This design was run with modified .lib files in place of the original ASAP7 PDK's. Gate delays, capacitances and power were changed (see the excerpt below), so these are not the results of the original ASAP7. The PDK's .lef, .gds and wire RC files are unchanged.

===== src/rtl/gray_step_tracker.sv =====
// gray_step_tracker
//   Accepts Gray-coded samples over valid/ready, converts each to binary,
//   reports the modular signed step from the previous sample and flags any
//   step that changes more than one Gray bit. An illegal step halts intake
//   until clear_err restarts tracking.
//   Optional feature macro: GRAY_TRACK_ACCUM_EN adds a saturating signed
//   accumulator of legal steps on port accum.
module gray_step_tracker #(
    parameter int DATAWIDTH = 4
`ifdef GRAY_TRACK_ACCUM_EN
    , parameter int ACCWIDTH = 16
`endif
) (
    input  logic                 clk,
    input  logic                 rst,
    input  logic                 in_valid,
    output logic                 in_ready,
    input  logic [DATAWIDTH-1:0] data_in,
    input  logic                 clear_err,
    output logic                 out_valid,
    input  logic                 out_ready,
    output logic [DATAWIDTH-1:0] data_out,
    output logic [DATAWIDTH-1:0] delta,
    output logic                 first,
    output logic                 step_err,
    output logic                 err_sticky
`ifdef GRAY_TRACK_ACCUM_EN
    , output logic [ACCWIDTH-1:0] accum
`endif
);

    typedef enum logic [1:0] {
        ST_EMPTY = 2'd0,
        ST_TRACK = 2'd1,
        ST_HALT  = 2'd2
    } state_t;

    localparam logic [DATAWIDTH-1:0] ONE  = {{(DATAWIDTH-1){1'b0}}, 1'b1};
    localparam logic [DATAWIDTH-1:0] ZERO = {DATAWIDTH{1'b0}};

    // Gray to binary: each binary bit is the XOR of all Gray bits at or above it.
    function automatic logic [DATAWIDTH-1:0] gray2bin(input logic [DATAWIDTH-1:0] g);
        logic [DATAWIDTH-1:0] b;
        b[DATAWIDTH-1] = g[DATAWIDTH-1];
        for (int i = DATAWIDTH - 2; i >= 0; i--) begin
            b[i] = b[i+1] ^ g[i];
        end
        return b;
    endfunction

    // True when at most one bit is set (a legal Gray transition mask).
    function automatic logic at_most_one_bit(input logic [DATAWIDTH-1:0] x);
        return ((x & (x - ONE)) == ZERO);
    endfunction

    state_t               state_q, state_d;
    logic                 out_valid_q, out_valid_d;
    logic [DATAWIDTH-1:0] data_out_q, data_out_d;
    logic [DATAWIDTH-1:0] delta_q, delta_d;
    logic                 first_q, first_d;
    logic                 step_err_q, step_err_d;
    logic                 err_sticky_q, err_sticky_d;
    logic [DATAWIDTH-1:0] gray_prev_q, gray_prev_d;
    logic [DATAWIDTH-1:0] bin_prev_q, bin_prev_d;

    logic                 in_ready_s;
    logic                 accept_s;
    logic                 take_first_s;
    logic                 legal_s;
    logic [DATAWIDTH-1:0] bin_new_s;
    logic [DATAWIDTH-1:0] step_s;

`ifdef GRAY_TRACK_ACCUM_EN
    localparam logic [ACCWIDTH-1:0] ACC_MAX = {1'b0, {(ACCWIDTH-1){1'b1}}};
    localparam logic [ACCWIDTH-1:0] ACC_MIN = {1'b1, {(ACCWIDTH-1){1'b0}}};
    logic [ACCWIDTH-1:0] accum_q, accum_d;
    logic [ACCWIDTH:0]   acc_sum_s;
    assign accum = accum_q;
`endif

    assign in_ready_s = !rst && (state_q != ST_HALT) && (!out_valid_q || out_ready);
    assign in_ready   = in_ready_s;
    assign out_valid  = out_valid_q;
    assign data_out   = data_out_q;
    assign delta      = delta_q;
    assign first      = first_q;
    assign step_err   = step_err_q;
    assign err_sticky = err_sticky_q;

    // Next-state decode: handshake, conversion, legality check and FSM transitions.
    always_comb begin
        state_d      = state_q;
        out_valid_d  = out_valid_q;
        data_out_d   = data_out_q;
        delta_d      = delta_q;
        first_d      = first_q;
        step_err_d   = step_err_q;
        err_sticky_d = err_sticky_q;
        gray_prev_d  = gray_prev_q;
        bin_prev_d   = bin_prev_q;

        accept_s     = in_valid && in_ready_s;
        bin_new_s    = gray2bin(data_in);
        step_s       = bin_new_s - bin_prev_q;
        legal_s      = at_most_one_bit(data_in ^ gray_prev_q);
        // A clear in the same cycle as an accept restarts tracking with this sample.
        take_first_s = clear_err || (state_q == ST_EMPTY);

`ifdef GRAY_TRACK_ACCUM_EN
        accum_d   = accum_q;
        acc_sum_s = {accum_q[ACCWIDTH-1], accum_q} + (ACCWIDTH+1)'($signed(step_s));
`endif

        if (clear_err) begin
            err_sticky_d = 1'b0;
        end else begin
            err_sticky_d = err_sticky_q;
        end

        if (accept_s) begin
            out_valid_d = 1'b1;
            data_out_d  = bin_new_s;
            if (take_first_s) begin
                first_d     = 1'b1;
                delta_d     = ZERO;
                step_err_d  = 1'b0;
                gray_prev_d = data_in;
                bin_prev_d  = bin_new_s;
                state_d     = ST_TRACK;
            end else if (legal_s) begin
                first_d     = 1'b0;
                delta_d     = step_s;
                step_err_d  = 1'b0;
                gray_prev_d = data_in;
                bin_prev_d  = bin_new_s;
                state_d     = ST_TRACK;
`ifdef GRAY_TRACK_ACCUM_EN
                if (acc_sum_s[ACCWIDTH] != acc_sum_s[ACCWIDTH-1]) begin
                    accum_d = acc_sum_s[ACCWIDTH] ? ACC_MIN : ACC_MAX;
                end else begin
                    accum_d = acc_sum_s[ACCWIDTH-1:0];
                end
`endif
            end else begin
                // Illegal step: report it but keep the last good reference.
                first_d      = 1'b0;
                delta_d      = step_s;
                step_err_d   = 1'b1;
                err_sticky_d = 1'b1;
                state_d      = ST_HALT;
            end
        end else begin
            if (out_ready) begin
                out_valid_d = 1'b0;
            end else begin
                out_valid_d = out_valid_q;
            end
            if (clear_err) begin
                state_d = ST_EMPTY;
            end else begin
                state_d = state_q;
            end
        end
    end

    // State, reference and output registers with synchronous reset.
    always_ff @(posedge clk) begin
        if (rst) begin
            state_q      <= ST_EMPTY;
            out_valid_q  <= 1'b0;
            data_out_q   <= ZERO;
            delta_q      <= ZERO;
            first_q      <= 1'b0;
            step_err_q   <= 1'b0;
            err_sticky_q <= 1'b0;
            gray_prev_q  <= ZERO;
            bin_prev_q   <= ZERO;
`ifdef GRAY_TRACK_ACCUM_EN
            accum_q      <= {ACCWIDTH{1'b0}};
`endif
        end else begin
            state_q      <= state_d;
            out_valid_q  <= out_valid_d;
            data_out_q   <= data_out_d;
            delta_q      <= delta_d;
            first_q      <= first_d;
            step_err_q   <= step_err_d;
            err_sticky_q <= err_sticky_d;
            gray_prev_q  <= gray_prev_d;
            bin_prev_q   <= bin_prev_d;
`ifdef GRAY_TRACK_ACCUM_EN
            accum_q      <= accum_d;
`endif
        end
    end

endmodule


===== config.mk =====
export PLATFORM = asap7
export DESIGN_NAME = gray_step_tracker
export DESIGN_NICKNAME = d
export VERILOG_FILES = /design/src/rtl/gray_step_tracker.sv
export SDC_FILE = /design/constraint.sdc
export NUM_CORES = 1
export LEC_CHECK = 0
export BUFFER_PORTS_ARGS = -buffer_cell BUFx2_ASAP7_75t_R
export CAP_MARGIN = 5
export CORE_MARGIN = 1.2
export CORE_UTILIZATION = 55
export CORNER = TC
export DETAILED_ROUTE_END_ITERATION = 16
export GPL_ROUTABILITY_DRIVEN = 0
export HOLD_SLACK_MARGIN = 8.0
export MAX_ROUTING_LAYER = M5
export PLACE_DENSITY = 0.8
export SKIP_CTS_REPAIR_TIMING = 1
export SLEW_MARGIN = 15
export SYNTH_ARGS = -nofsm -noshare
export SYNTH_HDL_FRONTEND = slang
export SYNTH_SLANG_ARGS = --single-unit
export TC_NLDM_LIB_FILES = /design/modified/asap7sc7p5t_AO_RVT_TT_nldm_211120.lib /design/modified/asap7sc7p5t_INVBUF_RVT_TT_nldm_220122.lib /design/modified/asap7sc7p5t_OA_RVT_TT_nldm_211120.lib /design/modified/asap7sc7p5t_SIMPLE_RVT_TT_nldm_211120.lib /design/modified/asap7sc7p5t_SEQ_RVT_TT_nldm_220123.lib

===== constraint.sdc =====
# times in ps, capacitances in fF
create_clock -name clk -period 750 [get_ports clk]
set_input_delay 75 -clock clk [delete_from_list [all_inputs] [get_ports clk]]
set_output_delay 75 -clock clk [all_outputs]
set_load 5 [all_outputs]

===== asap7_excerpts/config.mk =====
# Some lines of asap7/config.mk
# The design's config.mk overrides what is set with ?=.
export DONT_USE_CELLS          = *x1p*_ASAP7* *xp*_ASAP7*
export DONT_USE_CELLS          += SDF* ICG*
export MIN_ROUTING_LAYER       ?= M2
export MIN_CLK_ROUTING_LAYER   ?= M4
export MAX_ROUTING_LAYER       ?= M7

===== asap7_excerpts/tech.lef =====
# Some lines of asap7/lef/asap7_tech_1x_201209.lef
LAYER M1
  TYPE ROUTING ;
  DIRECTION VERTICAL ;
  PITCH 0.036 ;
  WIDTH 0.018 ;
END M1
LAYER M2
  TYPE ROUTING ;
  DIRECTION HORIZONTAL ;
  WIDTH 0.018 ;
  PITCH 0.045 0.036 ;
END M2
LAYER M3
  TYPE ROUTING ;
  DIRECTION VERTICAL ;
  PITCH 0.036 ;
  WIDTH 0.018 ;
END M3
LAYER M4
  TYPE ROUTING ;
  DIRECTION HORIZONTAL ;
  PITCH 0.048 ;
  WIDTH 0.024 ;
END M4
LAYER M5
  TYPE ROUTING ;
  DIRECTION VERTICAL ;
  PITCH 0.048 ;
  WIDTH 0.024 ;
END M5
LAYER M6
  TYPE ROUTING ;
  DIRECTION HORIZONTAL ;
  PITCH 0.064 ;
  WIDTH 0.032 ;
END M6
LAYER M7
  TYPE ROUTING ;
  DIRECTION VERTICAL ;
  PITCH 0.064 ;
  WIDTH 0.032 ;
  TYPE ROUTING ;
  DIRECTION VERTICAL ;
END M7
# Some lines of asap7/lef/asap7sc7p5t_28_R_1x_220121a.lef
SITE asap7sc7p5t
  CLASS CORE ;
  SIZE 0.054 BY 0.270 ;
END asap7sc7p5t

===== asap7_excerpts/setRC.tcl =====
# Some lines of asap7/setRC.tcl
# Resistance in kohm and capacitance in fF, per um of wire. Final timing uses extracted values instead.
set_layer_rc -layer M2 -resistance 4.62311E-02 -capacitance 1.84542E-01
set_layer_rc -layer M3 -resistance 3.63251E-02 -capacitance 1.53955E-01
set_layer_rc -layer M4 -resistance 2.03083E-02 -capacitance 1.89434E-01
set_layer_rc -layer M5 -resistance 1.93005E-02 -capacitance 1.71593E-01
set_layer_rc -layer M6 -resistance 1.18619E-02 -capacitance 1.76146E-01
set_layer_rc -layer M7 -resistance 1.25311E-02 -capacitance 1.47030E-01
set_wire_rc -signal -resistance 3.23151E-02 -capacitance 1.73323E-01
set_wire_rc -clock -resistance 5.13971E-02 -capacitance 1.44549E-01

===== asap7_excerpts/modified/cells.lib =====
/* modified .lib (not the original values) */
/* An excerpt, not the whole library; the values are the modified ones that the flow read. It holds,
   for a selection of cell families, the type with the most total area after synthesis of the first
   run. Some cells of the worst setup path after layout of the first run are included. Some of that
   path's arcs have their delay table, with only the index points near the path's slews and loads.
   Of an arc's conditions, only those that set its delay on the path are kept. The other tables are
   samples, cut to their first index points. Units and nominal conditions, the same in each file,
   are given once. Other cells, attributes and tables are omitted. */
/* /design/modified/asap7sc7p5t_AO_RVT_TT_nldm_211120.lib (modified) */
library (asap7sc7p5t_AO_RVT_TT_nldm_211120) {
  delay_model : table_lookup;
  capacitive_load_unit (1,ff);
  leakage_power_unit : "1pW";
  time_unit : "1ps";
  voltage_unit : "1V";
  nom_voltage : 0.7;
  lu_table_template (delay_template_7x7_x1) {
    variable_1 : input_net_transition;
    variable_2 : total_output_net_capacitance;
  }
  power_lut_template (power_template_7x7_x1) {
    variable_1 : input_transition_time;
    variable_2 : total_output_net_capacitance;
  }
  cell (AO21x1_ASAP7_75t_R) {
    area : 0.08748;
    leakage_power () {
      value : 253.586;
    }
    pin (Y) {
      direction : output;
      function : "(A1 * A2) + (B)";
      max_capacitance : 46.08;
      internal_power () {
        related_pin : "B";
        when : "(!A1 * !A2)";
        rise_power (power_template_7x7_x1) {
          index_1 ("5, 10, 20");
          index_2 ("0.72, 1.44, 2.88");
          values ( \
            "0.119265, 0.124049, 0.127965", \
            "0.114356, 0.11887, 0.12293", \
            "0.109546, 0.11335, 0.118474" \
          );
        }
      }
    }
    pin (A1) {
      direction : input;
      capacitance : 0.428139;
      rise_capacitance : 0.428139;
      fall_capacitance : 0.421559;
    }
    pin (A2) {
      direction : input;
      capacitance : 0.438915;
      rise_capacitance : 0.438915;
      fall_capacitance : 0.4386;
    }
    pin (B) {
      direction : input;
      capacitance : 0.439467;
      rise_capacitance : 0.434673;
      fall_capacitance : 0.439467;
    }
  }
  cell (AO22x1_ASAP7_75t_R) {
    area : 0.13122;
    pin (Y) {
      direction : output;
      function : "(A1 * A2) + (B1 * B2)";
      max_capacitance : 46.08;
      timing () {
        related_pin : "B1";
        timing_sense : positive_unate;
        timing_type : combinational;
        when : "(!A1 * A2 * B2)";
        cell_rise (delay_template_7x7_x1) {
          index_1 ("5, 10, 20");
          index_2 ("0.72, 1.44");
          values ( \
            "23.1175, 27.2079", \
            "24.3837, 28.4562", \
            "26.8844, 30.9536" \
          );
        }
      }
    }
    pin (A1) {
      direction : input;
      capacitance : 0.28743;
      rise_capacitance : 0.28743;
      fall_capacitance : 0.287007;
    }
    pin (A2) {
      direction : input;
      capacitance : 0.314604;
      rise_capacitance : 0.311279;
      fall_capacitance : 0.314604;
    }
    pin (B1) {
      direction : input;
      capacitance : 0.305638;
      rise_capacitance : 0.305638;
      fall_capacitance : 0.301524;
    }
    pin (B2) {
      direction : input;
      capacitance : 0.32605;
      rise_capacitance : 0.32605;
      fall_capacitance : 0.325894;
    }
  }
}
/* /design/modified/asap7sc7p5t_INVBUF_RVT_TT_nldm_220122.lib (modified) */
library (asap7sc7p5t_INVBUF_RVT_TT_nldm_211120) {
  lu_table_template (delay_template_7x7_x1) {
    variable_1 : input_net_transition;
    variable_2 : total_output_net_capacitance;
  }
  cell (BUFx2_ASAP7_75t_R) {
    area : 0.0729;
    leakage_power () {
      value : 199.182;
    }
    pin (Y) {
      direction : output;
      function : "A";
      max_capacitance : 92.16;
      timing () {
        related_pin : "A";
        timing_sense : positive_unate;
        timing_type : combinational;
        cell_fall (delay_template_7x7_x1) {
          index_1 ("5, 10, 20");
          index_2 ("1.44, 2.88, 5.76");
          values ( \
            "15.3293, 17.8597, 22.2278", \
            "16.7281, 19.2765, 23.6451", \
            "19.7825, 22.2599, 26.5729" \
          );
        }
      }
    }
    pin (A) {
      direction : input;
      capacitance : 0.480851;
      rise_capacitance : 0.480851;
      fall_capacitance : 0.480807;
    }
  }
  cell (INVx1_ASAP7_75t_R) {
    area : 0.04374;
    leakage_power () {
      value : 90.5511;
    }
    pin (Y) {
      direction : output;
      function : "!A";
      max_capacitance : 46.08;
      timing () {
        related_pin : "A";
        timing_sense : negative_unate;
        timing_type : combinational;
        cell_rise (delay_template_7x7_x1) {
          index_1 ("5, 10");
          index_2 ("0.72, 1.44, 2.88");
          values ( \
            "8.28858, 11.8095, 18.6906", \
            "10.4392, 13.9391, 20.7755" \
          );
        }
      }
    }
    pin (A) {
      direction : input;
      capacitance : 0.650924;
      rise_capacitance : 0.650924;
      fall_capacitance : 0.650629;
    }
  }
}
/* /design/modified/asap7sc7p5t_OA_RVT_TT_nldm_211120.lib (modified) */
library (asap7sc7p5t_OA_RVT_TT_nldm_211120) {
  lu_table_template (delay_template_7x7_x1) {
    variable_1 : input_net_transition;
    variable_2 : total_output_net_capacitance;
  }
  power_lut_template (power_template_7x7_x1) {
    variable_1 : input_transition_time;
    variable_2 : total_output_net_capacitance;
  }
  cell (OA211x2_ASAP7_75t_R) {
    area : 0.11664;
    leakage_power () {
      value : 426.22;
    }
    pin (Y) {
      direction : output;
      function : "(A1 * B * C) + (A2 * B * C)";
      max_capacitance : 92.16;
      timing () {
        related_pin : "A1";
        timing_sense : positive_unate;
        timing_type : combinational;
        cell_rise (delay_template_7x7_x1) {
          index_1 ("5, 10");
          index_2 ("1.44, 2.88, 5.76");
          values ( \
            "23.4443, 27.1753, 33.4047", \
            "24.7, 28.4357, 34.6576" \
          );
        }
      }
      internal_power () {
        related_pin : "C";
        when : "(!A1 * A2 * B)";
        rise_power (power_template_7x7_x1) {
          index_1 ("5, 10");
          index_2 ("1.44, 2.88");
          values ( \
            "0.160557, 0.165831", \
            "0.158875, 0.164268" \
          );
        }
      }
    }
    pin (A1) {
      direction : input;
      capacitance : 0.536901;
      rise_capacitance : 0.531435;
      fall_capacitance : 0.536901;
    }
    pin (A2) {
      direction : input;
      capacitance : 0.568599;
      rise_capacitance : 0.568316;
      fall_capacitance : 0.568599;
    }
    pin (B) {
      direction : input;
      capacitance : 0.433193;
      rise_capacitance : 0.433193;
      fall_capacitance : 0.426304;
    }
    pin (C) {
      direction : input;
      capacitance : 0.444899;
      rise_capacitance : 0.444899;
      fall_capacitance : 0.435442;
    }
  }
}
/* /design/modified/asap7sc7p5t_SIMPLE_RVT_TT_nldm_211120.lib (modified) */
library (asap7sc7p5t_SIMPLE_RVT_TT_nldm_211120) {
  lu_table_template (delay_template_7x7_x1) {
    variable_1 : input_net_transition;
    variable_2 : total_output_net_capacitance;
  }
  cell (AND2x2_ASAP7_75t_R) {
    area : 0.08748;
    pin (Y) {
      direction : output;
      function : "(A * B)";
      max_capacitance : 92.16;
      timing () {
        related_pin : "B";
        timing_sense : positive_unate;
        timing_type : combinational;
        cell_rise (delay_template_7x7_x1) {
          index_1 ("10, 20, 40");
          index_2 ("1.44, 2.88");
          values ( \
            "31.7734, 37.2176", \
            "36.3761, 41.78", \
            "44.0703, 49.6064" \
          );
        }
      }
    }
    pin (A) {
      direction : input;
      capacitance : 0.483326;
      rise_capacitance : 0.483326;
      fall_capacitance : 0.470103;
    }
    pin (B) {
      direction : input;
      capacitance : 0.526322;
      rise_capacitance : 0.526025;
      fall_capacitance : 0.526322;
    }
  }
  cell (AND3x1_ASAP7_75t_R) {
    area : 0.08748;
    leakage_power () {
      value : 263.991;
    }
    pin (Y) {
      direction : output;
      function : "(A * B * C)";
      max_capacitance : 46.08;
    }
    pin (A) {
      direction : input;
      capacitance : 0.589755;
      rise_capacitance : 0.589102;
      fall_capacitance : 0.589755;
    }
    pin (B) {
      direction : input;
      capacitance : 0.553015;
      rise_capacitance : 0.553015;
      fall_capacitance : 0.541101;
    }
    pin (C) {
      direction : input;
      capacitance : 0.55229;
      rise_capacitance : 0.55229;
      fall_capacitance : 0.539277;
    }
  }
  cell (FAx1_ASAP7_75t_R) {
    area : 0.20412;
    leakage_power () {
      value : 492.278;
    }
    pin (CON) {
      direction : output;
      function : "(!A * !B) + (!A * !CI) + (!B * !CI)";
      max_capacitance : 46.08;
      timing () {
        related_pin : "CI";
        timing_sense : negative_unate;
        timing_type : combinational;
        when : "(!A * B)";
        cell_rise (delay_template_7x7_x1) {
          index_1 ("20, 40, 80");
          index_2 ("0.72, 1.44, 2.88");
          values ( \
            "22.3976, 28.1133, 39.1858", \
            "28.5982, 34.5164, 45.5941", \
            "37.2877, 45.2603, 58.4171" \
          );
        }
      }
    }
    pin (SN) {
      direction : output;
      function : "(A * B * !CI) + (A * !B * CI) + (!A * B * CI) + (!A * !B * !CI)";
      max_capacitance : 46.08;
    }
    pin (A) {
      direction : input;
      capacitance : 1.42503;
      rise_capacitance : 1.42217;
      fall_capacitance : 1.42503;
    }
    pin (B) {
      direction : input;
      capacitance : 1.55743;
      rise_capacitance : 1.55677;
      fall_capacitance : 1.55743;
    }
    pin (CI) {
      direction : input;
      capacitance : 1.16568;
      rise_capacitance : 1.16399;
      fall_capacitance : 1.16568;
    }
  }
  cell (NAND3x1_ASAP7_75t_R) {
    area : 0.16038;
    leakage_power () {
      value : 175.479;
    }
    pin (Y) {
      direction : output;
      function : "(!A) + (!B) + (!C)";
      max_capacitance : 46.08;
      timing () {
        related_pin : "A";
        timing_sense : negative_unate;
        timing_type : combinational;
        cell_rise (delay_template_7x7_x1) {
          index_1 ("5, 10, 20");
          index_2 ("0.72, 1.44, 2.88");
          values ( \
            "9.23368, 12.2664, 17.9219", \
            "10.7904, 13.8405, 19.5114", \
            "13.9776, 17.1396, 22.7275" \
          );
        }
      }
    }
    pin (A) {
      direction : input;
      capacitance : 1.12541;
      rise_capacitance : 1.12447;
      fall_capacitance : 1.12541;
    }
    pin (B) {
      direction : input;
      capacitance : 1.09649;
      rise_capacitance : 1.09649;
      fall_capacitance : 1.05024;
    }
    pin (C) {
      direction : input;
      capacitance : 1.05096;
      rise_capacitance : 1.05096;
      fall_capacitance : 1.00034;
    }
  }
  cell (NOR2x1_ASAP7_75t_R) {
    area : 0.08748;
    leakage_power () {
      value : 150.996;
    }
    pin (Y) {
      direction : output;
      function : "(!A * !B)";
      max_capacitance : 46.08;
      timing () {
        related_pin : "B";
        timing_sense : negative_unate;
        timing_type : combinational;
        cell_fall (delay_template_7x7_x1) {
          index_1 ("10, 20, 40");
          index_2 ("0.72, 1.44, 2.88");
          values ( \
            "12.5946, 16.043, 22.8583", \
            "16.2381, 20.6194, 27.6151", \
            "21.2368, 27.2084, 36.424" \
          );
        }
      }
    }
    pin (A) {
      direction : input;
      capacitance : 0.730993;
      rise_capacitance : 0.703532;
      fall_capacitance : 0.730993;
    }
    pin (B) {
      direction : input;
      capacitance : 0.742541;
      rise_capacitance : 0.742541;
      fall_capacitance : 0.740738;
    }
  }
  cell (OR3x1_ASAP7_75t_R) {
    area : 0.08748;
    leakage_power () {
      value : 217.33;
    }
    pin (Y) {
      direction : output;
      function : "(A) + (B) + (C)";
      max_capacitance : 46.08;
      timing () {
        related_pin : "A";
        timing_sense : positive_unate;
        timing_type : combinational;
        cell_rise (delay_template_7x7_x1) {
          index_1 ("5, 10, 20");
          index_2 ("0.72, 1.44, 2.88");
          values ( \
            "14.9013, 18.3288, 24.8424", \
            "16.778, 20.1991, 26.723", \
            "19.998, 23.4274, 29.9584" \
          );
        }
      }
    }
    pin (A) {
      direction : input;
      capacitance : 0.431802;
      rise_capacitance : 0.431802;
      fall_capacitance : 0.430271;
    }
    pin (B) {
      direction : input;
      capacitance : 0.403735;
      rise_capacitance : 0.395472;
      fall_capacitance : 0.403735;
    }
    pin (C) {
      direction : input;
      capacitance : 0.403944;
      rise_capacitance : 0.39491;
      fall_capacitance : 0.403944;
    }
  }
  cell (XNOR2x2_ASAP7_75t_R) {
    area : 0.16038;
    pin (Y) {
      direction : output;
      function : "(A * B) + (!A * !B)";
      max_capacitance : 92.16;
      timing () {
        related_pin : "B";
        timing_sense : positive_unate;
        timing_type : combinational;
        when : "A";
        cell_rise (delay_template_7x7_x1) {
          index_1 ("10, 20, 40, 80");
          index_2 ("1.44, 2.88, 5.76");
          values ( \
            "36.7416, 42.549, 52.51", \
            "41.8358, 47.6114, 57.5629", \
            "50.849, 56.7045, 66.6449", \
            "63.3616, 69.3333, 79.4551" \
          );
        }
      }
      timing () {
        related_pin : "B";
        timing_sense : negative_unate;
        timing_type : combinational;
        when : "!A";
        cell_rise (delay_template_7x7_x1) {
          index_1 ("10, 20, 40, 80, 160");
          index_2 ("1.44, 2.88, 5.76, 11.52");
          values ( \
            "45.7956, 50.8474, 60.0996, 77.8867", \
            "50.3922, 55.4822, 64.7365, 82.5268", \
            "58.0103, 63.0956, 72.3461, 90.1328", \
            "68.5394, 73.6362, 82.8277, 100.559", \
            "82.7795, 87.8944, 97.1823, 114.983" \
          );
        }
        cell_fall (delay_template_7x7_x1) {
          index_1 ("40, 80");
          index_2 ("1.44, 2.88");
          values ( \
            "64.9292, 70.5348", \
            "73.5983, 79.1634" \
          );
        }
      }
    }
    pin (A) {
      direction : input;
      capacitance : 1.06019;
      rise_capacitance : 1.05555;
      fall_capacitance : 1.06019;
    }
    pin (B) {
      direction : input;
      capacitance : 1.02498;
      rise_capacitance : 1.02498;
      fall_capacitance : 0.910989;
    }
  }
  cell (XOR2x2_ASAP7_75t_R) {
    area : 0.16038;
    leakage_power () {
      value : 614.988;
    }
    pin (Y) {
      direction : output;
      function : "(A * !B) + (!A * B)";
      max_capacitance : 92.16;
    }
    pin (A) {
      direction : input;
      capacitance : 1.00371;
      rise_capacitance : 0.91467;
      fall_capacitance : 1.00371;
    }
    pin (B) {
      direction : input;
      capacitance : 1.05951;
      rise_capacitance : 1.05951;
      fall_capacitance : 1.05113;
    }
  }
}
/* /design/modified/asap7sc7p5t_SEQ_RVT_TT_nldm_220123.lib (modified) */
library (asap7sc7p5t_SEQ_RVT_TT_nldm_220123) {
  lu_table_template (delay_template_7x7) {
    variable_1 : input_net_transition;
    variable_2 : total_output_net_capacitance;
  }
  power_lut_template (passive_power_template_7x1) {
    variable_1 : input_transition_time;
  }
  cell (DFFHQNx1_ASAP7_75t_R) {
    area : 0.2916;
    leakage_power () {
      value : 390.553;
    }
    pin (QN) {
      direction : output;
      function : "IQN";
      max_capacitance : 46.08;
      timing () {
        related_pin : "CLK";
        timing_sense : non_unate;
        timing_type : rising_edge;
        cell_rise (delay_template_7x7) {
          index_1 ("5, 10");
          index_2 ("0.72, 1.44, 2.88");
          values ( \
            "55.325, 61.075, 70.44", \
            "57.3613, 63.1178, 72.4848" \
          );
        }
      }
    }
    pin (CLK) {
      direction : input;
      capacitance : 0.408273;
      rise_capacitance : 0.408042;
      fall_capacitance : 0.408273;
      internal_power () {
        when : "(!D * !QN)";
        fall_power (passive_power_template_7x1) {
          index_1 ("5, 10");
          values ( \
            "0.350041, 0.347947" \
          );
        }
      }
    }
    pin (D) {
      direction : input;
      capacitance : 0.480587;
      rise_capacitance : 0.480587;
      fall_capacitance : 0.477907;
    }
    ff (IQN,IQNN) {
      clocked_on : "CLK";
      next_state : "!D";
    }
  }
}

The following results are with the modified .lib, not the original.
# Word level (Yosys, flattened, before mapping)
# Index checks and enable logic that the tools add are counted.
word_totals:
  n_memories: 0
  inputBits: 9
  wordCells: 48
  mem_bits_ro: 0
  regBits: 22
  out_inout_bits: 13
  latch_bits: 0
  ram_bits: 0
classes:
  bitwise: 5
  reduce_logical: 13
  addsub: 2
  mul: 0
  shift: 0
  order_cmp: 0
  n_eq_ne: 1
  muxes: 18
  div_mod_pow: 0
ops:
  columns: ["operator", "n"]
  rows:
  - ["$mux 4", 5]
  - ["$mux 1", 9]
  - ["$mux 2", 4]
  - ["$reduce_bool 2->1", 3]
  - ["$and 4x4->4", 1]
  - ["$logic_not 4->1", 1]
  - ["$sub 4x1->4 const B", 1]
  - ["$sub 4x4->4", 1]
  - ["$xor 4x4->4", 1]
  - ["$logic_and 1x1->1", 3]
  - ["$xor 1x1->1", 3]
  - ["$logic_not 1->1", 2]
  - ["$logic_not 2->1", 1]
  - ["$logic_or 1x1->1", 2]
  - ["$ne 2x2->1 const B", 1]
  - ["$reduce_and 2->1", 1]

# Longest topological paths before layout
# Gate-level depths: netlist of the first run.
logic_depth:
  ltp_word: 7
  depth_mapped: 9
  ltp_nobuf: 9

# Worst setup path after synthesis of the first run
# OpenSTA, ideal clock, no wires.
synth_timing:
  path_type: "input port to flip-flop"
  startpoint: "input port data_in[2]"
  endpoint: "register delta_q[2] (netlist: delta[2])"
  required_ps: 726.0
  setup_slack_ps: 261.1
  path_buffers: 0
  cell_stages: 9
  arrival_ps: 464.9
  setup_ps: 24.0
  cell_sequence: "XOR2x2 > XNOR2x1 > XNOR2x2 > NOR2x1 > FAx1 > XNOR2x2 > XNOR2x2 > AO22x1 > AND2x2"
synth_between:
  elab_chain_len: 5
synth_lines:
  columns: ["item", "line_no", "source"]
  rows:
  - ["start: declaration", "18", "input logic [DATAWIDTH-1:0] data_in,"]
  - ["$xor 1x1->1 (*)", "46", "b[i] = b[i+1] ^ g[i];"]
  - ["$xor 1x1->1 (2 in series)", "46", null]
  - ["$sub 4x4->4 (*)", "104", "step_s = bin_new_s - bin_prev_q;"]
  - ["$mux 4 (*)", "123", "if (take_first_s) begin"]
  - ["end signal: assignment", "185", "delta_q <= delta_d;"]
  - ["end: declaration", "59", "logic [DATAWIDTH-1:0] delta_q, delta_d;"]
# Every way passes the cells marked *; elsewhere a longest branch is shown, timed or not.
# A chain may end at the register's enable or synchronous reset.

# Worst setup path after layout of the first run
layout_timing:
  startpoint: "input port data_in[3]"
  endpoint: "register delta_q[2] (netlist: delta[2])"
# Same word-level chain as after synthesis.

# Use of the excerpt's cells after synthesis of the first run
synth_cell_usage:
  columns: ["cell_type", "n", "area_um2"]
  rows:
  - ["DFFHQNx1", 21, 6.124]
  - ["OA211x2", 11, 1.283]
  - ["AO21x1", 13, 1.137]
  - ["INVx1", 24, 1.050]
  - ["XOR2x2", 5, 0.802]
  - ["OR3x1", 6, 0.525]
  - ["BUFx2", 7, 0.510]
  - ["XNOR2x2", 3, 0.481]
  - ["AND3x1", 4, 0.350]
  - ["NAND3x1", 2, 0.321]
  - ["AND2x2", 3, 0.262]
  - ["FAx1", 1, 0.204]
  - ["NOR2x1", 2, 0.175]
  - ["AO22x1", 1, 0.131]
  - ["other types (12)", 23, 2.814]
  - ["total", 126, 16.169]

# Cell delays on the worst setup path of the routed design of the first run
# Extracted parasitics: loads include the wires, and delays are computed at the effective capacitance, not at the whole load.
layout_path_start:
  path_type: "input port to flip-flop"
  input_arrival_ps: 75.0
layout_arcs:
  columns: ["cell_type", "arc", "edge_in_out", "wire_delay_in_ps", "input_transition_ps", "fanout", "load_fF", "arc_delay_ps"]
  rows:
  - ["BUFx2", "A->Y", "fall->fall", 0.0, 0.1, 4, 3.38, 17.1]
  - ["XOR2x2", "A->Y", "fall->rise", 0.2, 13.6, 6, 5.55, 68.7]
  - ["XNOR2x1", "B->Y", "rise->rise", 0.7, 47.4, 4, 3.67, 54.0]
  - ["XNOR2x2", "B->Y", "rise->rise", 0.4, 65.7, 4, 3.64, 67.4]
  - ["NOR2x1", "B->Y", "rise->fall", 0.1, 35.6, 1, 1.20, 23.8]
  - ["FAx1", "CI->CON", "fall->rise", 0.1, 36.5, 1, 1.08, 30.5]
  - ["XNOR2x2", "B->Y", "rise->fall", 0.1, 42.1, 1, 0.95, 63.5]
  - ["XNOR2x2", "B->Y", "fall->rise", 0.1, 16.7, 1, 0.37, 45.1]
  - ["AO22x1", "B1->Y", "rise->rise", 0.0, 13.4, 1, 0.54, 24.2]
  - ["AND2x2", "B->Y", "rise->rise", 0.0, 14.3, 1, 0.51, 30.3]
layout_capture:
  arrival_ps: 501.3
  required_ps: 774.0
  setup_slack_ps: 272.7

The following results are with the modified .lib, not the original.
==> results of run 1 <==
==> cells in the mapped netlist (all sizes together) <==
library cell   n  area (um2)
OA211         11        1.28
BUF            8       0.598
XOR2           5       0.802
AO33           1       0.146
AO22           1       0.131
AOI211         2       0.350
XNOR2          5       0.831
AND3           4       0.350
AO21          13        1.14
DFFHQN        21        6.12
OR4            3       0.321
FA             1       0.204
OR3            6       0.525
OA21           1       0.102
AO32           1       0.117
INV           24        1.05
AND2           3       0.262
NAND2          2       0.175
AOI221         1       0.204
NOR2           2       0.175
NAND3          2       0.321
OR2            3       0.262
AOI21          6       0.700
==> report_power, final <==
part	internal (mW)	switching [mW]
Clock	0.00454	0.00964
Sequential	0.0215	0.00138
Combinational	0.00746	0.00874
Total	0.0335	0.0198
==> routing by layer <==
layer | GRT usage | share of wire | up-vias
M2 | 0.127 | 0.40 | 560
M4 | 0.0158 | 0.060 | 17
M3 | 0.119 | 0.51 | 55
M7 | - | 0 | -
M5 | 0.0177 | 0.030 | 0
M6 | - | 0 | 0
M1 | - | - | 450
==> cells in the final DEF (no fill, tap or decap), types with 2 or more instances in the layout <==
| cell | netlist | routed |
|---|---|---|
| DFFHQNx1 | 21 | 21 |
| AO21x1 | 13 | 13 |
| AND2x2 | 3 | 3 |
| XNOR2x2 | 3 | 3 |
| XNOR2x1 | 2 | 2 |
| NAND3x1 | 2 | 2 |
| INVx1 | 24 | 24 |
| BUFx2 | 7 | 24 |
| XOR2x2 | 5 | 5 |
| OA211x2 | 11 | 11 |
| OR2x2 | 3 | 3 |
| AOI21x1 | 6 | 6 |
| AND3x1 | 4 | 4 |
| OR3x1 | 6 | 6 |
| NAND2x1 | 2 | 2 |
| OR4x1 | 2 | 2 |
| AOI211x1 | 2 | 2 |
| NOR2x1 | 2 | 2 |
==> registers in the layout, summed over array words and instances (netlist names), 2 cells and up <==
name         count
data_out         4
delta            4
gray_prev_q      4
bin_prev_q       3
state_q          2
==> cell type report <==
type / instances / area share
Inverter: 24 / 0.0568
Timing Repair Buffer: 21 / 0.0828
Clock inverter: 1 / 0.00315
Clock buffer: 3 / 0.0118
Sequential cell: 21 / 0.331
Tap cell: 38 / 0.0599
Multi-Input combinational cell: 73 / 0.454
==> worst min-delay path by stage <==
stage / cells after the start / slack (ps) / endpoint / startpoint
6_report: 2 / 51 / step_err / rst
5_1_grt: 2 / 51 / out_valid / rst
4_1_cts: 2 / 51 / step_err / rst
3_5_place_dp: 1 / 68 / first / first
3_3_place_gp: 1 / 68 / first / first
2_1_floorplan: 1 / 65 / data_out[2] / data_out[2]
==> through the flow <==
stage,std cells,power [mW]
floorplan,126,0.0371
global placement,177,0.0398
detailed placement,177,0.0400
CTS,181,0.0535
global route,181,0.0554
finish,181,0.0533
==> kinds of logic after synthesis <==
group,after synthesis,share of synthesized area
AO/OA/AOI/OAI,37,0.258
buffers and inverters,32,0.102
AND/OR/NAND/NOR,25,0.148
flip-flops,21,0.379
XOR/XNOR,10,0.101
adder cells (fa/ha/maj),1,0.0126
==> impl_metrics.json, run 1 <==
{
  "status": "completed",
  "fp-row-count": 19,
  "ant_nets": 0,
  "portBuffers": 21,
  "clock_skew_ps": 2.91,
  "grt_max_degree": 14,
  "hold_violations": 0,
  "start_kind": "primary input",
  "synth_area_per_cell_um2": 0.128,
  "die_y_um": 7.82,
  "worstSetupPathType": "primary input to register",
  "postLayoutCellArea_um2": 18.5,
  "viasPerCell": 5.98,
  "endpoint": "delta[2]",
  "n_antenna_cell": 0,
  "r2r_cells": 6,
  "vias": 1082,
  "path_cells": "BUFx2, XOR2x2, XNOR2x1, XNOR2x2, NOR2x1, FAx1, XNOR2x2, XNOR2x2, AO22x1, AND2x2",
  "cts_max_level": 1,
  "initial_core_util": 0.590,
  "cts_tree": "built",
  "synth_fp_nets": 136,
  "die_area_um2": 61.2,
  "reg2reg_slack_ps": 412,
  "netlist_instances": 126,
  "fin_tns_setup_ps": 0,
  "wl_per_cell_um": 1.46,
  "route.m3.wl_um": 134,
  "synthToLayoutAreaGrowth_pct": 14.3,
  "peakVddDrop_uv": 1710,
  "cp.arrival_ps": 501,
  "critPathSlowestCell": "XOR2x2",
  "hold-worst-slack_ps": 50.9,
  "required_ps": 774,
  "max_stage_delay_ps": 69,
  "critical-path-top-delay-family": "XOR/XNOR gates",
  "grt_overflow_total": 0,
  "drive_gt1_frac": 0.371,
  "fillers": 137,
  "fmax_mhz": 2100,
  "power.density_nw_per_um2": 2880,
  "p_leak_nw": 30.3,
  "dieWidth_um": 7.82,
  "final-setup-viol-count": 0,
  "io_pins": 22,
  "relSlewSlack": 0.710,
  "clock_latency_ps": 38,
  "grt_util_all_layers": 0.0750,
  "path_common_cell": "XNOR2x2",
  "cts-root-buf": "BUFx2",
  "drt_iter0_drc": 17,
  "post-route-worst-setup-slack_ps": 273,
  "grt_pass1_vias": 1057,
  "clock_tree.buffer_depth": 2,
  "place_area_um2": 18.2,
  "ys_seq_area_frac": 0.379,
  "detail_route.first_pass.iterations": 3,
  "post-route-min-period_ps": 477,
  "crit_path_end_kind": "register",
  "synth_cell_types": 26,
  "r2r-start": "bin_prev_q[0]",
  "tightest_slew_ps": 92.7,
  "hpwl_um": 206,
  "syn-cell-area_um2": 16.2,
  "numCtsBuffers": 3,
  "hold_class": "primary input to register",
  "yosysWarnings": 1,
  "rsz0062_at_grt": "false",
  "drc": 0,
  "regArea_um2": 6.12,
  "worstPathMaxFanout": 6,
  "cap_violations": 0,
  "ys_ff_latch": 21,
  "pre_cts_slack_ps": 223,
  "core_um2": 27.4,
  "maxSlewViolCount": 0,
  "final_nets": 154,
  "utilization": 0.674,
  "dr_wl_m4_um": 16,
  "grt_pass1_wl_um": 449,
  "finalWirelength_um": 265,
  "crit_cells": 10,
  "r2r-end": "delta[2]",
  "path_clk_slew_ps": 29,
  "multi_input_area_um2": 8.40,
  "cts_sinks": 21,
  "critical_path.startpoint": "data_in[3]",
  "worst-path-buf-inv": 1,
  "finalCritPeriodShare": 0.636,
  "drt-m2-wl_um": 106
}
(Power assumes the default switching activity.)
==> run 2, diff against run 1 <==
Settings changed: CORE_ASPECT_RATIO from default to 2, CORE_UTILIZATION 55 to 50, PLACE_DENSITY 0.8 to 0.76.
Clock period 750 ps to 393 ps, I/O delays scaled along.
The following results are with the modified .lib, not the original.
==> run 2 against run 1 <==
First-iteration DRC count decreased by 5.9%. Clock-buffer cell count is the same. Via count increased by 4.7%. Clock power is 89% higher. Register-to-register slack got worse by 360 ps. Setup slack got worse by 270 ps. Final cell count grew 15%. Combinational power increased by 120%. Critical path depth is the same. Total power up 98%.
==> impl_metrics.json, run 2 (synthesis gave the netlist of run 1 again) <==
{
  "status": "completed",
  "path_cells": "BUFx12f, XOR2x2, XNOR2x1, XNOR2x2, NOR2x1, FAx1, XNOR2x2, XNOR2x2, AO22x1, AND2x2",
  "cap_violations": 0,
  "worstPathMaxFanout": 2,
  "drt-m2-wl_um": 104,
  "final-setup-viol-count": 0,
  "clock_latency_ps": 37,
  "core_um2": 30.9,
  "synthToLayoutAreaGrowth_pct": 23.9,
  "fmax_mhz": 2560,
  "grt_overflow_total": 0,
  "cp.arrival_ps": 415,
  "io_pins": 22,
  "die_area_um2": 67.0,
  "drc": 0,
  "combPwrFrac": 0.332,
  "tightest_slew_ps": 78.5,
  "hold_class": "primary input to register",
  "n_antenna_cell": 0,
  "dieWidth_um": 6.42,
  "final_cells": 209,
  "numCtsBuffers": 3,
  "clock_tree.buffer_depth": 2,
  "final_nets": 162,
  "vias": 1133,
  "die_y_um": 10.4,
  "cts_sinks": 21,
  "detail_route.first_pass.iterations": 3,
  "dr_wl_m4_um": 12,
  "power.density_nw_per_um2": 5280,
  "cts_max_level": 1,
  "peakVddDrop_uv": 1600,
  "path_clk_slew_ps": 28,
  "worstSetupPathType": "primary input to register",
  "viasPerCell": 5.42,
  "required_ps": 418,
  "final_cell_mix": "INVx1 (24), BUFx2 (22), DFFHQNx1 (21)",
  "fin_tns_setup_ps": 0,
  "p_sw_frac": 0.363,
  "fin_total_pwr_uw": 106,
  "post-route-min-period_ps": 390,
  "ant_nets": 0,
  "rsz0062_at_grt": "true",
  "grt_pass1_wl_um": 475,
  "hpwl_um": 226,
  "max_stage_delay_ps": 66,
  "post-route-worst-setup-slack_ps": 3.01,
  "clock_skew_ps": 2.81,
  "drive_gt1_frac": 0.404,
  "p_sw_uw": 38.3,
  "relSlewSlack": 0.755,
  "p_int_uw": 67.3,
  "cts-root-buf": "BUFx2",
  "fp-row-count": 29,
  "crit_path_end_kind": "register",
  "start_kind": "primary input",
  "dp.cells": 205,
  "clkPwrFrac": 0.254,
  "grt_util_all_layers": 0.0704,
  "critPathSlowestCell": "XNOR2x2",
  "path_common_cell": "XNOR2x2",
  "route.m3.wl_um": 154,
  "cts_tree": "built",
  "initial_core_util": 0.524,
  "final_common_cell": "INVx1",
  "hold_violations": 0,
  "hold_depth": 2,
  "finalCritPeriodShare": 0.992,
  "drt_iter0_drc": 16,
  "power_frac_seq": 0.414,
  "portBuffers": 21,
  "grt_pass1_vias": 1093,
  "p_leak_nw": 32.1,
  "maxSlewViolCount": 0,
  "pre_cts_slack_ps": -42.8,
  "grt_max_degree": 13,
  "r2r_cells": 6,
  "wl_per_cell_um": 1.37,
  "finalWirelength_um": 287
}
run 2: cell types whose count changed in the layout (fill, tap and decap cells not counted), sizes merged:
cell	before	now
BUF	24	32
run 2: final cells by class:
class                           instances  area (um2)
Clock buffer                            3       0.219
Timing Repair Buffer                   29        2.49
Tap cell                               58        1.69
Clock inverter                          1      0.0583
Sequential cell                        21        6.12
Inverter                               24        1.05
Multi-Input combinational cell         73        8.40
Fill cell                             183        10.8
run 2: path summary, 6_finish.rpt:
path            startpoint   endpoint  slack (ps)
max             data_in[3]   delta[2]           3
min                    rst  out_valid          16
max reg2reg  bin_prev_q[0]   delta[2]          50
min reg2reg          first      first          67
run 2: per-layer routing:
layer / GRT usage / vias to the layer above / share of wire
M3: 0.120 / 44 / 0.54
M1: - / 466 / -
M2: 0.104 / 608 / 0.36
M6: - / 0 / 0
M7: - / - / 0
M4: 0.0112 / 15 / 0.042
M5: 0.0252 / 0 / 0.052
run 2: stage by stage:
stage / utilization / hold slack (ps) / area, um2
global placement: 0.632 / 62.7 / 19.5
finish: 0.649 / 16.0 / 20.0
CTS: 0.641 / 14.7 / 19.8
floorplan: - / 51.6 / 16.2
detailed placement: 0.632 / 62.5 / 19.5
global route: 0.649 / 14.5 / 20.0
run 2: power by group through the flow:
| stage | Clock [mW] | Sequential, mW | Combinational, mW |
|---|---|---|---|
| floorplan | 0 | 0.0450 | 0.0258 |
| global placement | 0 | 0.0453 | 0.0341 |
| detailed placement | 0 | 0.0454 | 0.0343 |
| CTS | 0.0271 | 0.0438 | 0.0344 |
| global route | 0.0291 | 0.0440 | 0.0368 |
| finish | 0.0268 | 0.0438 | 0.0351 |
run 2: worst max-delay path, delay by kind of cell:
family	cells	cell delay, ps
xor+xnor	5	257
fa+ha+maj	1	31
compound gates	1	24
buf+inv	1	11
simple gates	2	51
==> run 3, diff against run 2 <==
--- a/config.mk
+++ b/config.mk
@@ -6,9 +6,10 @@
 export NUM_CORES = 1
 export LEC_CHECK = 0
+export ABC_AREA = 1
 export BUFFER_PORTS_ARGS = -buffer_cell BUFx2_ASAP7_75t_R
 export CAP_MARGIN = 5
 export CORE_ASPECT_RATIO = 2
-export CORE_MARGIN = 1.2
-export CORE_UTILIZATION = 50
+export CORE_MARGIN = 0.5
+export CORE_UTILIZATION = 51
 export CORNER = TC
 export DETAILED_ROUTE_END_ITERATION = 16
@@ -16,5 +17,5 @@
 export HOLD_SLACK_MARGIN = 8.0
 export MAX_ROUTING_LAYER = M5
-export PLACE_DENSITY = 0.76
+export PLACE_DENSITY = 0.77
 export SKIP_CTS_REPAIR_TIMING = 1
 export SLEW_MARGIN = 15
==> constraint.sdc (replaced) <==
# times in ps, capacitances in fF
create_clock -name clk -period 393 [get_ports clk]
set_input_delay 78.6 -clock clk [delete_from_list [all_inputs] [get_ports clk]]
set_output_delay 78.6 -clock clk [all_outputs]
set_load 5 [all_outputs]
The following results are with the modified .lib, not the original.
==> run 3 against run 2 <==
Sequential power fell by 1%. Final cell count rose by 9.6%. Largest power group unchanged. Combinational power rose by 5%. Critical path depth did not move. Wire length fell by 7.3%. Die area fell by 27%. Setup slack improved by 74 ps. Clock power rose by 3%. Critical endpoint unchanged. Design area rose by 6.6%. First-iteration DRC count fell by 81%. Clock skew rose by 0.94 ps.
==> impl_metrics.json, run 3 <==
{
  "dr_wl_m4_um": 13,
  "path_clk_slew_ps": 28,
  "synthToLayoutAreaGrowth_pct": 17.7,
  "fin_total_pwr_uw": 108,
  "die_area_um2": 49.2,
  "initial_core_util": 0.522,
  "hpwl_um": 222,
  "p_sw_uw": 42.1,
  "crit_path_end_kind": "register",
  "die_y_um": 9.44,
  "clock_skew_ps": 3.75,
  "detail_route.first_pass.iterations": 2,
  "status": "completed",
  "final-setup-viol-count": 0,
  "numCtsBuffers": 3,
  "finalCritPeriodShare": 0.805,
  "hold_class": "primary input to register",
  "required_ps": 419,
  "drt_iter0_drc": 3,
  "final_nets": 178,
  "critical_path.startpoint": "data_in[3]",
  "netlist_instances": 146,
  "vias": 1174,
  "combPwrFrac": 0.343,
  "grt_pass1_wl_um": 471,
  "cts_max_level": 1,
  "wl_per_cell_um": 1.16,
  "maxSlewViolCount": 0,
  "start_kind": "primary input",
  "clock_tree.buffer_depth": 2,
  "drc": 0,
  "route.m3.wl_um": 153,
  "place_area_um2": 21.1,
  "dieWidth_um": 5.22,
  "post-route-worst-setup-slack_ps": 76.6,
  "portBuffers": 21,
  "drive_gt1_frac": 0.323,
  "fp-row-count": 31,
  "post-route-min-period_ps": 316,
  "drt-m2-wl_um": 89,
  "io_pins": 22,
  "routed.top_layer": "M5",
  "viasPerCell": 5.13,
  "clock_latency_ps": 38,
  "p_int_uw": 65.7,
  "clkPwrFrac": 0.255,
  "synth_cell_types": 26,
  "final_cell_mix": "INVx1 (25), BUFx2 (25), DFFHQNx1 (21)",
  "syn-cell-area_um2": 18.2,
  "pre_cts_slack_ps": 33.3,
  "yosysMostFrequentCell": "INVx1",
  "synth_fp_nets": 156,
  "ant_nets": 0,
  "min-delay-start": "rst",
  "finalWirelength_um": 266,
  "postLayoutCellArea_um2": 21.4,
  "cts_sinks": 21,
  "power_frac_seq": 0.402,
  "synth_top_cell_by_area": "DFFHQNx1",
  "async_reset_ff_frac": 0,
  "synth_top_area_frac": 0.337,
  "reg2reg_slack_ps": 83,
  "fin_tns_setup_ps": 0,
  "synth_flop_cell": "DFFHQNx1",
  "relSlewSlack": 0.729,
  "p_leak_nw": 31.5,
  "p_sw_frac": 0.390,
  "ys_ff_latch": 21,
  "grt_pass1_vias": 1204,
  "synth_area_per_cell_um2": 0.124,
  "grt_max_degree": 14,
  "cts_tree": "built",
  "utilization": 0.614,
  "fmax_mhz": 3160,
  "cap_violations": 0,
  "grt_overflow_total": 0,
  "power.density_nw_per_um2": 5050,
  "r2r-start": "gray_prev_q[3]",
  "synth_area_leaders": "DFFHQNx1 (34%), AOI21x1 (12%), NAND2x1 (7.7%)",
  "worstSetupPathType": "primary input to register",
  "tightest_slew_ps": 86.9,
  "yosysWarnings": 1,
  "ys_seq_area_frac": 0.337,
  "peakVddDrop_uv": 2300,
  "n_antenna_cell": 0,
  "core_um2": 34.8,
  "rsz0062_at_grt": "false",
  "synth_common_cells": "INVx1 (25), DFFHQNx1 (21), AOI21x1 (19)",
  "worstPathMaxFanout": 5,
  "grt_util_all_layers": 0.0966,
  "cp.arrival_ps": 342,
  "hold_violations": 0,
  "cts-root-buf": "BUFx2"
}
## run 3: cell count changes after synthesis, sizes merged, moves of 6 or more
cell | before | now
AOI21 | 6 | 19
OA211 | 11 | 4
NAND2 | 2 | 19
OAI21 | 0 | 6
AO21 | 13 | 6
OA21 | 1 | 13
## run 3: layout make-up
type	count	area, um2
repair buffers	22	1.62
well taps	62	1.81
flip-flops and latches	21	6.12
inverters	29	1.40
multi-input cells	91	10.1
clock buffers	4	0.292
fillers	181	13.4
## run 3: power by group through the flow
stage,clock network [mW],logic (mW),registers (mW)
after floorplan,0,0.0315,0.0447
after global placement,0,0.0369,0.0449
after detailed placement,0,0.0373,0.0449
after CTS,0.0282,0.0373,0.0433
after global routing,0.0297,0.0390,0.0435
final,0.0275,0.0370,0.0433
## run 3: kinds of logic after synthesis
group                    synth area share
AO/OA/AOI/OAI                       0.296
AND/OR/NAND/NOR                     0.203
buffers and inverters               0.105
flip-flops                          0.337
XOR/XNOR                           0.0466
adder cells (fa/ha/maj)            0.0112
## run 3: critical path, stage by stage
cell     delay, ps
BUFx2           23
INVx4           15
NAND2x2         21
AOI21x1         21
OAI21x1         22
AOI21x1         28
FAx1            31
XNOR2x2         65
NOR2x1          15
OA21x2          20
## run 3: final timing paths
kind	to	cells past startpoint
max	delta[2]	10
min	state_q[1]	2
max reg2reg	bin_prev_q[0]	7
min reg2reg	gray_prev_q[0]	1
## run 3: metrics by stage
| stage | instances | hold slack (ps) |
|---|---|---|
| 2_1_floorplan | 146 | 61.8 |
| 3_3_place_gp | 225 | 63.2 |
| 3_5_place_dp | 225 | 64.1 |
| 4_1_cts | 229 | 58.4 |
| 5_1_grt | 229 | 57.8 |
| 6_report | 229 | 57.0 |
## run 3: per-layer routing
| metal | vias to the layer above | global-route usage |
|---|---|---|
| M7 | - | - |
| M6 | 0 | - |
| M5 | 0 | 0.0268 |
| M4 | 15 | 0.0216 |
| M3 | 46 | 0.173 |
| M2 | 613 | 0.136 |
| M1 | 500 | - |
